===== src/rtl/clock_divider_mc.sv =====
// Multi-channel decimating clock divider. Each channel holds a shadowed {ratio, delay, mode}
// that is applied only from OFF/DELAY, at a period boundary, or on a global sync.
module clock_divider_mc #(
  parameter int NUM_CH  = 4,
  parameter int RATIO_W = 8,
  parameter int DELAY_W = 8,
  parameter int CH_W    = (NUM_CH > 1) ? $clog2(NUM_CH) : 1
) (
  input  logic               clk,
  input  logic               rst,
  input  logic               cfg_valid,
  output logic               cfg_ready,
  input  logic [CH_W-1:0]    cfg_ch,
  input  logic [RATIO_W-1:0] cfg_ratio,
  input  logic [DELAY_W-1:0] cfg_delay,
  input  logic [1:0]         cfg_mode,
  input  logic               sync,
  output logic [NUM_CH-1:0]  dec_clk,
  output logic [NUM_CH-1:0]  phase_tick
);

  localparam logic [1:0] MODE_OFF    = 2'd0;
  localparam logic [1:0] MODE_SQUARE = 2'd1;
  localparam logic [1:0] MODE_PULSE  = 2'd2;
  localparam int         CH_SPAN     = 1 << CH_W;

  typedef enum logic [1:0] {
    ST_OFF   = 2'd0,
    ST_DELAY = 2'd1,
    ST_RUN   = 2'd2
  } ch_state_e;

  logic [NUM_CH-1:0]  pending_s;
  logic [CH_SPAN-1:0] pending_span_s;
  logic               cfg_in_range_s;
  logic               cfg_accept_s;

  // Ratios of 0 and 1 both behave as 2.
  function automatic logic [RATIO_W-1:0] eff_ratio(input logic [RATIO_W-1:0] ratio);
    logic [RATIO_W-1:0] r;
    if (ratio < RATIO_W'(2)) begin
      r = RATIO_W'(2);
    end else begin
      r = ratio;
    end
    return r;
  endfunction

  function automatic logic mode_on(input logic [1:0] mode);
    return (mode == MODE_SQUARE) || (mode == MODE_PULSE);
  endfunction

  // {dec_clk, phase_tick} for a given position in the period; SQUARE is high for ceil(Neff/2).
  function automatic logic [1:0] period_out(input logic [1:0]         mode,
                                            input logic [RATIO_W-1:0] cnt,
                                            input logic [RATIO_W-1:0] neff);
    logic [RATIO_W:0] half;
    logic             dec;
    logic             tick;
    half = ({1'b0, neff} + {{RATIO_W{1'b0}}, 1'b1}) >> 1;
    tick = (cnt == {RATIO_W{1'b0}});
    case (mode)
      MODE_SQUARE: dec = ({1'b0, cnt} < half);
      MODE_PULSE:  dec = tick;
      default: begin
        dec  = 1'b0;
        tick = 1'b0;
      end
    endcase
    return {dec, tick};
  endfunction

  assign pending_span_s = CH_SPAN'(pending_s);
  assign cfg_in_range_s = (32'(cfg_ch) < 32'(NUM_CH));
  assign cfg_accept_s   = cfg_valid && cfg_ready && cfg_in_range_s;

  // Out-of-range channels are always ready so their writes drain harmlessly.
  always_comb begin
    if (cfg_in_range_s) begin
      cfg_ready = !pending_span_s[cfg_ch];
    end else begin
      cfg_ready = 1'b1;
    end
  end

  for (genvar g = 0; g < NUM_CH; g++) begin : g_ch
    ch_state_e          state_r, state_nxt_s;
    logic [RATIO_W-1:0] cnt_r, cnt_nxt_s;
    logic [DELAY_W-1:0] dly_r, dly_nxt_s;
    logic [RATIO_W-1:0] act_ratio_r, sh_ratio_r, ratio_sel_s, neff_act_s, neff_sel_s;
    logic [DELAY_W-1:0] act_delay_r, sh_delay_r, delay_sel_s;
    logic [1:0]         act_mode_r, sh_mode_r, mode_sel_s;
    logic               pending_r;
    logic               dec_r, tick_r;
    logic               wr_s, boundary_s, apply_s, sel_on_s;
    logic [1:0]         out_s;

    assign wr_s          = cfg_accept_s && (cfg_ch == CH_W'(g));
    assign pending_s[g]  = pending_r;
    assign dec_clk[g]    = dec_r;
    assign phase_tick[g] = tick_r;

    // Next state, counters and the values the output flops take at this edge.
    always_comb begin
      neff_act_s = eff_ratio(act_ratio_r);
      boundary_s = (state_r == ST_RUN) && (cnt_r == neff_act_s - RATIO_W'(1));
      apply_s    = pending_r && ((state_r != ST_RUN) || sync || boundary_s);
      if (apply_s) begin
        ratio_sel_s = sh_ratio_r;
        delay_sel_s = sh_delay_r;
        mode_sel_s  = sh_mode_r;
      end else begin
        ratio_sel_s = act_ratio_r;
        delay_sel_s = act_delay_r;
        mode_sel_s  = act_mode_r;
      end
      neff_sel_s  = eff_ratio(ratio_sel_s);
      sel_on_s    = mode_on(mode_sel_s);
      state_nxt_s = state_r;
      cnt_nxt_s   = cnt_r;
      dly_nxt_s   = dly_r;
      out_s       = 2'b00;

      if (sync && (state_r != ST_OFF)) begin
        if (sel_on_s) begin
          state_nxt_s = ST_DELAY;
          dly_nxt_s   = delay_sel_s;
        end else begin
          state_nxt_s = ST_OFF;
        end
      end else begin
        case (state_r)
          ST_OFF: begin
            if (apply_s && sel_on_s) begin
              state_nxt_s = ST_DELAY;
              dly_nxt_s   = delay_sel_s;
            end else begin
              state_nxt_s = ST_OFF;
            end
          end
          ST_DELAY: begin
            if (apply_s) begin
              if (sel_on_s) begin
                state_nxt_s = ST_DELAY;
                dly_nxt_s   = delay_sel_s;
              end else begin
                state_nxt_s = ST_OFF;
              end
            end else if (dly_r == {DELAY_W{1'b0}}) begin
              state_nxt_s = ST_RUN;
              cnt_nxt_s   = {RATIO_W{1'b0}};
              out_s       = period_out(mode_sel_s, {RATIO_W{1'b0}}, neff_sel_s);
            end else begin
              dly_nxt_s = dly_r - DELAY_W'(1);
            end
          end
          ST_RUN: begin
            if (boundary_s) begin
              if (sel_on_s) begin
                cnt_nxt_s = {RATIO_W{1'b0}};
                out_s     = period_out(mode_sel_s, {RATIO_W{1'b0}}, neff_sel_s);
              end else begin
                state_nxt_s = ST_OFF;
              end
            end else begin
              cnt_nxt_s = cnt_r + RATIO_W'(1);
              out_s     = period_out(mode_sel_s, cnt_r + RATIO_W'(1), neff_sel_s);
            end
          end
          default: begin
            state_nxt_s = ST_OFF;
          end
        endcase
      end
    end

    // Channel state, shadow/active configuration and registered outputs.
    always_ff @(posedge clk) begin
      if (rst) begin
        state_r     <= ST_OFF;
        cnt_r       <= {RATIO_W{1'b0}};
        dly_r       <= {DELAY_W{1'b0}};
        act_ratio_r <= {RATIO_W{1'b0}};
        act_delay_r <= {DELAY_W{1'b0}};
        act_mode_r  <= MODE_OFF;
        sh_ratio_r  <= {RATIO_W{1'b0}};
        sh_delay_r  <= {DELAY_W{1'b0}};
        sh_mode_r   <= MODE_OFF;
        pending_r   <= 1'b0;
        dec_r       <= 1'b0;
        tick_r      <= 1'b0;
      end else begin
        state_r <= state_nxt_s;
        cnt_r   <= cnt_nxt_s;
        dly_r   <= dly_nxt_s;
        dec_r   <= out_s[1];
        tick_r  <= out_s[0];
        if (apply_s) begin
          act_ratio_r <= sh_ratio_r;
          act_delay_r <= sh_delay_r;
          act_mode_r  <= sh_mode_r;
          pending_r   <= 1'b0;
        end else if (wr_s) begin
          sh_ratio_r <= cfg_ratio;
          sh_delay_r <= cfg_delay;
          sh_mode_r  <= cfg_mode;
          pending_r  <= 1'b1;
        end else begin
          pending_r <= pending_r;
        end
      end
    end
  end

endmodule


===== config.mk =====
export PLATFORM = asap7
export DESIGN_NAME = clock_divider_mc
export DESIGN_NICKNAME = d
export VERILOG_FILES = /design/src/rtl/clock_divider_mc.sv
export SDC_FILE = /design/constraint.sdc
export NUM_CORES = 1
export LEC_CHECK = 0
export BUFFER_PORTS_ARGS = -buffer_cell BUFx2_ASAP7_75t_R
export CORE_MARGIN = 1.5
export CORE_UTILIZATION = 35
export CORNER = TC
export CTS_CLUSTER_SIZE = 24
export DETAILED_ROUTE_END_ITERATION = 12
export HOLD_SLACK_MARGIN = 15.0
export PLACE_DENSITY = 0.51
export SLEW_MARGIN = 5
export SYNTH_ARGS = -nofsm -noshare
export SYNTH_HDL_FRONTEND = slang
export SYNTH_SLANG_ARGS = --single-unit

===== constraint.sdc =====
# times in ps, capacitances in fF
create_clock -name clk -period 580 [get_ports clk]
set_input_delay 116 -clock clk [delete_from_list [all_inputs] [get_ports clk]]
set_output_delay 116 -clock clk [all_outputs]
set_load 5 [all_outputs]

== After elaboration in Yosys (flattened, before gate mapping) ==
Cells that the tools add are included.

* Flip-flop bits (word level): 228
* Logic and storage cells: 369

* Add/sub/neg operators: 16
* $lt $le $gt $ge: 17
* Eq/ne operators: 59
* Muxes and demuxes: 134
* Bitwise gates (word level): 8
* Reductions and logical operators: 87

{| class="wikitable"
|+ Operators with widths
! cell !! count
|-
| 8-bit two-way mux || 52
|-
| 8-bit case mux with 2 select lines || 8
|-
| 2-bit two-way mux || 40
|-
| 8-bit logical NOT || 8
|-
| 8-bit by 2-bit < comparator with 1-bit output, second input constant || 8
|-
| 8-bit by 1-bit subtractor with 8-bit output, second input constant || 8
|-
| 8-bit by 1-bit adder with 9-bit output, second input constant || 4
|-
| 8-bit by 1-bit adder with 8-bit output, second input constant || 4
|-
| 8-bit equality test || 4
|-
| 1-bit by 8-bit < comparator with 1-bit output, first input constant || 4
|-
| 8-bit < comparator || 4
|-
| 4-bit inequality test, second input constant || 8
|-
| 2-bit inequality test, second input constant || 12
|-
| 3-bit by 2-bit inequality test with 1-bit output, second input constant || 8
|-
| 3-bit inequality test, second input constant || 8
|-
| 2-bit case mux with 3 select lines || 4
|-
| 3-bit AND reduction || 8
|-
| 2-bit OR reduction || 12
|-
| 1-bit logical AND || 21
|-
| 2-bit equality test, second input constant || 10
|-
| 5-bit AND reduction || 4
|-
| 2-bit by 1-bit equality test with 1-bit output, second input constant || 9
|-
| 1-bit two-way mux || 17
|-
| 1-bit case mux with 2 select lines || 8
|-
| other kinds (10) || 48
|}

== Logic depth before layout (Yosys ltp) ==
Gate-level depths: netlist of the first run.

* Word-level depth: 16
* Depth in mapped cells: 18
* Depth with buffers taken out: 14

== Worst setup path after synthesis of the first run ==
Ideal clock, no wire load.

* Kind: reg2reg
* From: register g_ch[1].act_ratio_r[5]
* To: register g_ch[1].dec_r
* Library setup time: 6.5 ps
* Arrival time: 555.0 ps
* Data required time: 573.5 ps
* Slack: 18.5 ps
* Stages on the path, launching flop included: 16
* Period minus slack after synthesis: 561.5 ps
* Path through: DFFHQNx1 > AND4x1 > AO21x1 > XNOR2x2 > OR5x1 > OR4x1 > BUFx3 > AND2x4 > OR4x1 > AO22x1 > NOR2x1 > XNOR2x2 > AO22x1 > AO21x1 > AO21x1 > AO32x2

* Longest elaborated chain between the ends: 16
* Elaborated cells between the ends (all ways): 24
* Those cells by class: add/sub (2); order compare (4); eq/ne (3); mux (11); reduce/logical (4)

{| class="wikitable"
|+ RTL lines
! element !! RTL line !! RTL
|-
| from (decl) || 90 || <nowiki>logic [RATIO_W-1:0] act_ratio_r, sh_ratio_r, ratio_sel_s, neff_act_s, neff_sel_s;</nowiki>
|-
| from (signal assigned) || 183 || <nowiki>act_ratio_r <= {RATIO_W{1'b0}};</nowiki>
|-
| from (signal assigned) || 199 || <nowiki>act_ratio_r <= sh_ratio_r;</nowiki>
|-
| 8-bit by 2-bit < comparator with 1-bit output || 41 || <nowiki>if (ratio < RATIO_W'(2)) begin</nowiki>
|-
| 8-bit two-way mux || 41 ||
|-
| 8-bit by 1-bit subtractor with 8-bit output || 106 || <nowiki>boundary_s = (state_r == ST_RUN) && (cnt_r == neff_act_s - RATIO_W'(1));</nowiki>
|-
| 8-bit equality test || 106 ||
|-
| 1-bit logical AND || 106 ||
|-
| 1-bit logical OR || 107 || <nowiki>apply_s = pending_r && ((state_r != ST_RUN) || sync || boundary_s);</nowiki>
|-
| 1-bit logical AND || 107 ||
|-
| 8-bit two-way mux || n/a ||
|-
| 8-bit by 2-bit < comparator with 1-bit output || 41 ||
|-
| 8-bit two-way mux || 41 ||
|-
| 8-bit by 1-bit adder with 9-bit output || 60 || <nowiki>half = ({1'b0, neff} + {{RATIO_W{1'b0}}, 1'b1}) >> 1;</nowiki>
|-
| 1-bit by 8-bit < comparator with 1-bit output || 63 || <nowiki>MODE_SQUARE: dec = ({1'b0, cnt} < half);</nowiki>
|-
| 1-bit case mux with 2 select lines || 62 || <nowiki>case (mode)</nowiki>
|-
| 2-bit two-way mux (on tied branches) || 159, 149 ||
|-
| 2-bit two-way mux (on tied branches) || 158, 142 ||
|-
| 2-bit case mux with 2 select lines (*) || 132 || <nowiki>case (state_r)</nowiki>
|-
| to (signal assigned) || 196 || <nowiki>dec_r <= out_s[1];</nowiki>
|-
| to (decl) || 94 || <nowiki>logic dec_r, tick_r;</nowiki>
|}

Every way passes the cells marked *; elsewhere a longest branch is shown, timed or not.
A chain may end at the register's enable or synchronous reset.

== Final worst setup path of the first run ==
* From: register g_ch[1].act_ratio_r[0]
* To: register g_ch[1].dec_r

Same word-level chain as after synthesis.

==> results.txt, run 1 <==
Status: complete, no violations
Clock skew: 7.76 ps
Largest area contributor in the netlist: DFFHQNx1
Max Cap Viol: 0
Clock latency on the worst-skew pair: 87 ps
Crit Path Max Fanout: 6
Die Wd: 27.6 um
Final setup violation count: 0
R2r setup slk: 14 ps
TritonCTS clock tree: built
Comb power frac: 0.196
CP Capture Type: flop
Critical path type: flop to flop
Top post-synthesis cells by count: 228 x DFFHQNx1, 148 x NAND2x1, 121 x OA211x2
Port bufs: 32
Hold Path Class: flop to flop
Sequential share of the synthesized area: 0.315
Gpl congestion: 0.560
Power Dens Cells: 5250 nW/um^2
Cts bufs inserted: 16
Top-area cell type share of the netlist area: 0.315
Total global routing track utilization: 0.0726
Post-route setup slack: 13.6 ps
ANT cells: 0
Most frequent cell after synthesis: DFFHQNx1
CP required: 658 ps
WL/cell: 2.56 um
Gr ovfl total: 0
# IOs: 33
Slew Limit Headroom: 0.524
Post-route ant nets: 0
Vias after detailed routing: 14.9k
Unique masters post-synth: 48
Clock sinks: 228
Root Buffer: BUFx8
Top cells by area, synth: DFFHQNx1 31%, OA211x2 6.7%, NAND2x1 6.1%, XNOR2x2 4.8%, AO21x1 4.7%
Switching share of power: 0.273
Global-route wire length before repair: 7280 um
Yosys warns: 1
Vias in the first global route: 13.3k
Setup TNS: 0 ps
Fin Hold WS: 65.1 ps
Share of cells above drive strength 1: 0.355
Crit path buf inv count: 0
RSZ-0062 raised after global routing: yes
Rows: 90
Fin. max-slew vios: 0
Synth Area per Inst: 0.127 um^2
Number of synthesized register bits: 228
Drt first pass iters: 4
Critical Path, Cell by Cell: NAND3x1, AO21x1, XNOR2x2, OR5x1, OR4x2, AND2x4, OR4x1, AO22x1, NOR2x1, XNOR2x2, AO22x1, AO21x1, AO21x1, AO32x2
Drt via density: 8.06
Htree depth: 1
Critical path's slowest cell: DFFHQNx1
CTS Buffer Depth: 3
Core area: 596 um^2
Area occupied by multi-input gates: 131 um^2
Post-detail-place hpwl: 3360 um
Portion of total power attributed to the clock network: 0.368
Overall power: 1.18 mW
Crit-path leading delay family: simple AND/OR/NAND/NOR gates
Reg power frac: 0.436
Die height: 27.6 um
Final Net Count: 1690
Switching Power: 0.321 mW
Finished Cell Area: 224 um^2
Drt total wl: 4740 um
Mapped Nets: 1684
Largest net degree at the start of global routing: 144
Static Leakage: 224 nW
Crit start category: flop
Synth Flop Type: DFFHQNx1
Initial DRC count: 371
Clock transition at path regs: 17 ps
Critical path arrival: 645 ps
Minimum clock period: 566 ps
Die ar.: 760 um^2
Fillers: 2885
Syn-to-layout area delta: 5.85%
Initial Utilization: 0.355
DP Worst Slack: 9.97 ps
Fin crit share: 0.977
Reg area: 66.5 um^2
Gate Count Post-Synth: 1660
CP max stage delay: 78 ps
VDD IR-drop max: 2.18 mV
Worst slew pin tran: 152 ps
DRC errors left: 0
Max Fclk: 1770 MHz
Asr flop ratio synth: 0
Final Hold Viols: 0
Area post-placement: 216 um^2
Int Pwr: 0.854 mW
Post-synthesis cell area: 211 um^2
Crit-path most repeated cell: AO21x1
Hold Buf Count CTS: 0
## layout make-up
cell class | instances | share of cell area
clock buffer | 21 | 0.0288
sequential | 228 | 0.297
clock inverter | 5 | 0.00450
tap | 180 | 0.0235
timing repair buffer | 108 | 0.0414
multi-input combinational | 1222 | 0.587
inverter | 90 | 0.0177
## power groups by stage
stage	combinational [mW]	sequential, mW	clock (mW)
final	0.231	0.512	0.432
after global routing	0.242	0.513	0.452
after CTS	0.231	0.512	0.438
after detailed placement	0.230	0.527	0
after global placement	0.229	0.527	0
after floorplan	0.204	0.523	0
## routing by layer
layer / global-route usage / vias up / routed length [um]
M1: - / 5846 / -
M2: 0.190 / 8488 / 2210
M3: 0.142 / 552 / 2220
M4: 0.00931 / 48 / 249
M5: 0.00950 / 0 / 57
M6: 0 / 0 / 0
M7: 0 / - / 0
## worst paths after layout
kind                                     startpoint  cells past startpoint                                end
setup / recovery  g_ch[1].act_ratio_r[0]$_SDFF_PP0_                     14           g_ch[1].dec_r$_SDFF_PP0_
hold / removal    g_ch[0].act_delay_r[6]$_SDFF_PP0_                      2  g_ch[0].act_delay_r[6]$_SDFF_PP0_
setup reg to reg  g_ch[1].act_ratio_r[0]$_SDFF_PP0_                     14           g_ch[1].dec_r$_SDFF_PP0_
hold reg to reg   g_ch[0].act_delay_r[6]$_SDFF_PP0_                      2  g_ch[0].act_delay_r[6]$_SDFF_PP0_
## state kept, by name, summed over array words and instances (netlist names)
register and flops:
g_ch.act_delay_r 32, g_ch.cnt_r 32, g_ch.sh_ratio_r 32, g_ch.sh_mode_r 8, g_ch.tick_r 4, g_ch.sh_delay_r 32
g_ch.act_ratio_r 32, g_ch.dec_r 4, g_ch.act_mode_r 8, g_ch.dly_r 32, g_ch.pending_r 4, g_ch.state_r 8
## kinds of logic after synthesis
family / Yosys count / share of synthesized area
buffers and inverters: 210 / 0.0655
adders and majority gates: 4 / 0.00248
AOI/OAI and AO/OA: 478 / 0.260
DFF: 228 / 0.315
xor gates and xnor gates: 106 / 0.0808
and+or+nand+nor: 634 / 0.277
## cell usage in the layout (no fill, tap or decap), drive strengths merged, types with 13 or more instances in the layout
master	synthesis	routed
INV	90	93
NAND2	150	150
DFFHQN	228	228
OAI21	33	33
XNOR2	69	69
BUF	120	129
OA211	121	121
AO221	21	21
AND2	101	101
AOI21	37	37
OA21	71	71
AND3	112	112
XOR2	37	37
OAI22	28	28
OR3	71	71
OR4	27	27
AND5	13	13
NOR2	101	101
AO21	113	113
OR2	29	29
## repair_timing
action,CTS,global route
setup endpoints to repair,0,16
resized for setup,0,7
setup buffers,0,2
## worst reg2reg max path, stage by stage, from the launching register on
cell,delay (ps)
DFFHQNx1,78
NAND3x1,32
AO21x1,31
XNOR2x2,39
OR5x1,53
OR4x2,62
AND2x4,30
OR4x1,42
AO22x1,35
NOR2x1,17
XNOR2x2,38
AO22x1,26
AO21x1,22
AO21x1,20
AO32x2,34
## metrics by stage
stage,cells,utilization
finish,1854,0.376
global route,1854,0.376
detailed placement,1826,0.362
CTS,1852,0.375
global placement,1826,0.362
floorplan,1660,-
Power figures use the tool's default switching activity.
==> run 2: changes to the inputs <==
BUFFER_PORTS_ARGS = not set   (was -buffer_cell BUFx2_ASAP7_75t_R)
DONT_BUFFER_PORTS = 1   (was not set)
PLACE_DENSITY = 0.5   (was 0.51)
==> run 2 against run 1 <==
Against the previous run:
- non-clock buffer count shrank 28
- flip-flop and latch count unchanged
- final area decreased by 1.5%
- count of clock-buffer cells in the layout unchanged
- sequential share of layout area rose by 0.45 points
- highest routed layer unchanged
- largest cell class unchanged
==> results.txt, run 2 (synthesis results as in run 1) <==
Hold path endpoint: g_ch[3].act_delay_r[1]$_SDFF_PP0_
DRC errors left: 0
Initial Utilization: 0.355
Vias after detailed routing: 14.7k
Setup TNS: 0 ps
Die Wd: 27.6 um
Fin crit share: 0.981
Critical path type: flop to flop
Clock latency on the worst-skew pair: 88 ps
CP Capture Type: flop
Slew Limit Headroom: 0.515
Die ar.: 760 um^2
Cts bufs inserted: 16
Fin. max-slew vios: 0
Most common cell after layout, fill and taps aside: DFFHQNx1
Max Fclk: 1760 MHz
Syn-to-layout area delta: 4.23%
Total global routing track utilization: 0.0728
Clock sinks: 228
CTS Buffer Depth: 3
Reg area: 66.5 um^2
Core area: 596 um^2
Post-detail-place hpwl: 3350 um
Worst slew pin tran: 155 ps
R2r setup slk: 11 ps
Static Leakage: 220 nW
Fillers: 2805
Vias in the first global route: 13.2k
Largest net degree at the start of global routing: 58
Post-route ant nets: 0
WL/cell: 2.59 um
Critical path arrival: 649 ps
RSZ-0062 raised after global routing: no
VDD IR-drop max: 1.92 mV
Htree depth: 1
Final Hold Viols: 0
Drt total wl: 4730 um
Crit start category: flop
FF-to-FF Start: g_ch[3].act_ratio_r[4]$_SDFF_PP0_
ANT cells: 0
Clock skew: 9.86 ps
Share of cells above drive strength 1: 0.342
Minimum clock period: 569 ps
Status: complete, no violations
CP required: 660 ps
Power Dens Cells: 5040 nW/um^2
Clock transition at path regs: 18 ps
Commonest cells after routing, fill and taps aside: 226 x DFFHQNx1, 147 x NAND2x1, 121 x OA211x2
Gpl congestion: 0.548
Drt first pass iters: 4
Initial DRC count: 397
# IOs: 33
Worst hold start: rst
Hold-critical path depth: 1
TritonCTS clock tree: built
Port bufs: 0
Post-route setup slack: 11.3 ps
Root Buffer: BUFx8
Gr ovfl total: 0
DP Worst Slack: 15.6 ps
Area occupied by multi-input gates: 131 um^2
Rows: 90
Die height: 27.6 um
R2R cell count: 14
Drt via density: 8.06
Global-route wire length before repair: 7260 um
Final setup violation count: 0
Max Cap Viol: 0
Hold Path Class: primary input to flop
RR Endpoint: g_ch[3].dec_r$_SDFF_PP0_
Crit Path Max Fanout: 5
Final Net Count: 1662
-- run 2: changes by cell type in the layout (fill, tap and decap cells not counted), sizes merged --
cell     before  now
BUF         129  101
CKINVDC       2    1
INV          93   94
-- run 2: power breakdown --
group / internal (mW) / switching (mW)
sequential: 0.494 / 0.0187
combinational: 0.116 / 0.105
clock: 0.196 / 0.181
total: 0.805 / 0.305
-- run 2: cell type report --
cell class / instances / share of cell area
Multi-Input combinational cell: 1222 / 0.596
Sequential cell: 228 / 0.302
Timing Repair Buffer: 80 / 0.0331
Clock buffer: 21 / 0.0242
Tap cell: 180 / 0.0238
Inverter: 90 / 0.0180
Clock inverter: 5 / 0.00331
-- run 2: how the worst max path moves through the flow --
stage,from,depth (start not counted),slack [ps],to
after floorplan,g_ch[1].act_ratio_r[5]$_SDFF_PP0_,15,18,g_ch[1].dec_r$_SDFF_PP0_
after global placement,g_ch[3].act_ratio_r[2]$_SDFF_PP0_,14,19,g_ch[3].dec_r$_SDFF_PP0_
after detailed placement,g_ch[0].act_ratio_r[5]$_SDFF_PP0_,14,16,g_ch[0].dec_r$_SDFF_PP0_
after CTS,g_ch[3].act_ratio_r[4]$_SDFF_PP0_,14,12,g_ch[3].dec_r$_SDFF_PP0_
after global routing,g_ch[1].act_ratio_r[2]$_SDFF_PP0_,14,2,g_ch[1].dec_r$_SDFF_PP0_
final,g_ch[3].act_ratio_r[4]$_SDFF_PP0_,14,11,g_ch[3].dec_r$_SDFF_PP0_
-- run 2: what timing repair did --
item | 4_1_cts | 5_1_grt
setup buffers | 0 | 4
resized for setup | 0 | 4
hold buffers | 0 | 0
setup endpoints to repair | 0 | 3
-- run 2: critical path, stage by stage (launching register included) --
cell,delay (ps)
DFFHQNx1,73
AND5x2,53
OA21x2,26
XOR2x2,28
OR5x1,54
OA21x2,30
OR4x1,37
AND2x2,27
OA211x2,39
AO221x1,32
OA211x2,38
OA22x2,27
MAJx2,27
OA211x2,36
OA211x2,32
-- run 2: routing by layer --
layer	track usage	vias up	wire length [um]
M7	0	-	0
M3	0.143	589	2220
M5	0.00960	0	76
M6	0	0	0
M1	-	5789	-
M2	0.182	8283	2110
M4	0.0184	55	332
-- run 2: through the flow --
step | instance area, um^2 | hold slack [ps] | util | total power, mW | cells
detailed placement | 214 | 64.5 | 0.359 | 0.747 | 1796
global placement | 214 | 64.7 | 0.359 | 0.746 | 1796
finish | 220 | 33.1 | 0.370 | 1.11 | 1826
global route | 220 | 23.7 | 0.370 | 1.14 | 1826
floorplan | 211 | 62.5 | - | 0.727 | 1660
CTS | 220 | 30.4 | 0.369 | 1.12 | 1822
==> run 3: changes to the inputs <==
ABC_AREA = 1   (was not set)
==> run 3 against run 2 <==
Against the previous run:
- die area grew 4.8%
- synthesized cell count is 13% higher
- routed wire length up 1.9%
- largest cell class unchanged
- highest routed layer unchanged
==> results.txt, run 3 <==
Status: complete, no violations
RSZ-0062 raised after global routing: yes
Final Net Count: 2043
Hold Buf Count CTS: 0
Largest area contributor in the netlist: DFFHQNx1
Finished Core Util: 0.398
Gr ovfl total: 0
Critical path arrival: 637 ps
Drt total wl: 4820 um
Critical path's slowest cell: DFFHQNx1
Max Cap Viol: 0
Switching Power: 0.364 mW
Initial Utilization: 0.352
CP required: 648 ps
Die Wd: 28.2 um
Most frequent cell after synthesis: NAND2x1
Sequential share of the synthesized area: 0.298
R2r setup slk: 11 ps
Commonest cells after routing, fill and taps aside: 278 x NAND2x1, 227 x DFFHQNx1, 205 x INVx1
Crit-path leading delay family: simple AND/OR/NAND/NOR gates
Gate Count Post-Synth: 1868
Syn-to-layout area delta: 13.2%
Reg area: 66.5 um^2
Comb power frac: 0.252
VDD IR-drop max: 2.06 mV
Mapped Nets: 1892
Synth Area per Inst: 0.119 um^2
TritonCTS clock tree: built
# IOs: 33
Die height: 28.2 um
Drt first pass iters: 4
Total global routing track utilization: 0.0710
Global-route wire length before repair: 7410 um
Most common cell after layout, fill and taps aside: NAND2x1
Number of synthesized register bits: 228
CP max stage delay: 59 ps
Post-detail-place hpwl: 3600 um
Top-area cell type share of the netlist area: 0.298
Cts bufs inserted: 16
Share of cells above drive strength 1: 0.353
R2R cell count: 24
Die ar.: 797 um^2
ANT cells: 0
Power Dens Cells: 4820 nW/um^2
Asr flop ratio synth: 0
Switching share of power: 0.300
Hold Path Class: primary input to flop
Drt via density: 6.86
CP Capture Type: flop
Static Leakage: 264 nW
Overall power: 1.21 mW
Minimum clock period: 569 ps
Crit Path Max Fanout: 6
Hold-critical path depth: 1
Core area: 633 um^2
Int Pwr: 0.851 mW
Worst slew pin tran: 153 ps
Reg power frac: 0.422
Htree depth: 1
Clock transition at path regs: 17 ps
WL/cell: 2.13 um
Clock skew: 7.16 ps
Max Fclk: 1760 MHz
Gpl congestion: 0.564
Post-synthesis cell area: 223 um^2
Port bufs: 0
Post-route ant nets: 0
Initial DRC count: 211
Slew Limit Headroom: 0.523
Final setup violation count: 0
Fillers: 3225
Rows: 93
Critical path type: flop to flop
Top cells by area, synth: DFFHQNx1 30%, NAND2x1 12%, NOR2x1 7.9%, XOR2x2 5.5%, OA21x2 5.4%
Worst hold start: cfg_ratio[1]
Synth Flop Type: DFFHQNx1
Hold path endpoint: g_ch[3].sh_ratio_r[1]$_SDFFE_PP0P_
Critical Path, Cell by Cell: NAND2x1, NOR2x1, AOI21x1, XOR2x2, NAND2x1, NAND2x1, OAI21x1, NOR2x1, NAND2x1, OAI21x1, OAI21x1, BUFx6f, NAND2x2, NAND2x2, NOR2x1, NAND3x1, NOR3x1, NAND3x1, AOI21x1, AOI21x1, AOI21x1, OAI21x1, NAND2x1, AOI21x1
Setup TNS: 0 ps
Area occupied by multi-input gates: 142 um^2
Fin crit share: 0.982
Largest net degree at the start of global routing: 76
Post-route setup slack: 10.7 ps
Final Hold Viols: 0
DRC errors left: 0
Top post-synthesis cells by count: 302 x NAND2x1, 228 x DFFHQNx1, 217 x INVx1
Root Buffer: BUFx8
CTS Buffer Depth: 3
Vias after detailed routing: 15.5k
RR Endpoint: g_ch[0].dec_r$_SDFF_PP0_
Crit path buf inv count: 1
Clock sinks: 228
DP Worst Slack: -14.3 ps
Vias in the first global route: 14.4k
Yosys warns: 1
FF-to-FF Start: g_ch[0].act_ratio_r[7]$_SDFF_PP0_
Fin. max-slew vios: 0
Clock latency on the worst-skew pair: 87 ps
Unique masters post-synth: 44
Portion of total power attributed to the clock network: 0.326
Crit start category: flop
==> run 3: cell count changes in the layout (fill, tap and decap cells not counted), sizes merged, moves of 21 or more <==
| cell | delta |
|---|---|
| OAI21 | +49 |
| AND3 | -89 |
| OA21 | +46 |
| XNOR2 | -57 |
| INV | +138 |
| NAND3 | +22 |
| NOR2 | +108 |
| OA211 | -41 |
| NAND2 | +157 |
| BUF | +133 |
| OR3 | -49 |
| AOI21 | +45 |
| XOR2 | +44 |
| OAI22 | -21 |
==> run 3: layout make-up <==
type / count / area share
clock inverter: 7 / 0.00283
multi-input combinational: 1335 / 0.564
tap: 233 / 0.0269
clock buffer: 21 / 0.0223
inverter: 225 / 0.0406
timing repair buffer: 213 / 0.0801
sequential: 228 / 0.264
==> run 3: what timing repair did <==
item	CTS	global route
setup endpoints to repair	31	61
setup buffers	20	48
gates cloned	2	6
gates resized for setup	19	51
pin swaps	28	92
==> run 3: power groups by stage <==
stage | sequential (mW) | combinational [mW] | clock, mW
6_report | 0.512 | 0.306 | 0.396
5_1_grt | 0.512 | 0.322 | 0.417
4_1_cts | 0.513 | 0.291 | 0.404
3_5_place_dp | 0.528 | 0.283 | 0
3_3_place_gp | 0.528 | 0.282 | 0
2_1_floorplan | 0.525 | 0.242 | 0
==> run 3: kinds of logic (layout without fill, tap and decap cells) <==
group | count (synthesis) | count (layout) | synth area share
and+or+nand+nor | 736 | 737 | 0.314
xor gates and xnor gates | 93 | 93 | 0.0672
buffers and inverters | 308 | 466 | 0.0740
DFF | 228 | 228 | 0.298
AOI/OAI and AO/OA | 503 | 505 | 0.247
==> run 3: layer usage <==
metal  track usage  wire length [um]  share of wire
M2           0.168              2050           0.42
M3           0.151              2430           0.50
M4          0.0132               249          0.052
M5          0.0101                90          0.019
M6               0                 0              0
M7               0                 0              0
==> run 3: metrics by stage <==
| step | std cells | area (um^2) | hold WS (ps) |
|---|---|---|---|
| 3_5_place_dp | 2160 | 237 | 65.9 |
| 6_report | 2262 | 252 | 36.0 |
| 5_1_grt | 2262 | 252 | 29.5 |
| 3_3_place_gp | 2160 | 237 | 65.9 |
| 4_1_cts | 2210 | 246 | 31.7 |
| 2_1_floorplan | 1868 | 223 | 62.7 |
==> run 3: how the worst max path moves through the flow <==
stage,cells past startpoint,to,slack [ps],from
floorplan,23,g_ch[3].dec_r$_SDFF_PP0_,-14,g_ch[3].act_ratio_r[6]$_SDFF_PP0_
global placement,25,g_ch[3].dec_r$_SDFF_PP0_,-8,g_ch[3].act_ratio_r[7]$_SDFF_PP0_
detailed placement,25,g_ch[3].dec_r$_SDFF_PP0_,-14,g_ch[3].act_ratio_r[7]$_SDFF_PP0_
CTS,25,g_ch[3].dec_r$_SDFF_PP0_,-2,g_ch[3].act_ratio_r[6]$_SDFF_PP0_
global route,24,g_ch[0].dec_r$_SDFF_PP0_,-17,g_ch[0].act_ratio_r[4]$_SDFF_PP0_
finish,24,g_ch[0].dec_r$_SDFF_PP0_,11,g_ch[0].act_ratio_r[7]$_SDFF_PP0_
==> run 3: worst reg2reg max path: stages, from the launching register on <==
cell and delay (ps):
DFFHQNx1 59, NAND2x1 24, NOR2x1 20, AOI21x1 30
XOR2x2 34, NAND2x1 12, NAND2x1 17, OAI21x1 12
NOR2x1 16, NAND2x1 19, OAI21x1 17, OAI21x1 33
BUFx6f 32, NAND2x2 15, NAND2x2 16, NOR2x1 20
NAND3x1 26, NOR3x1 26, NAND3x1 32, AOI21x1 16
AOI21x1 17, AOI21x1 15, OAI21x1 15, NAND2x1 12
AOI21x1 16
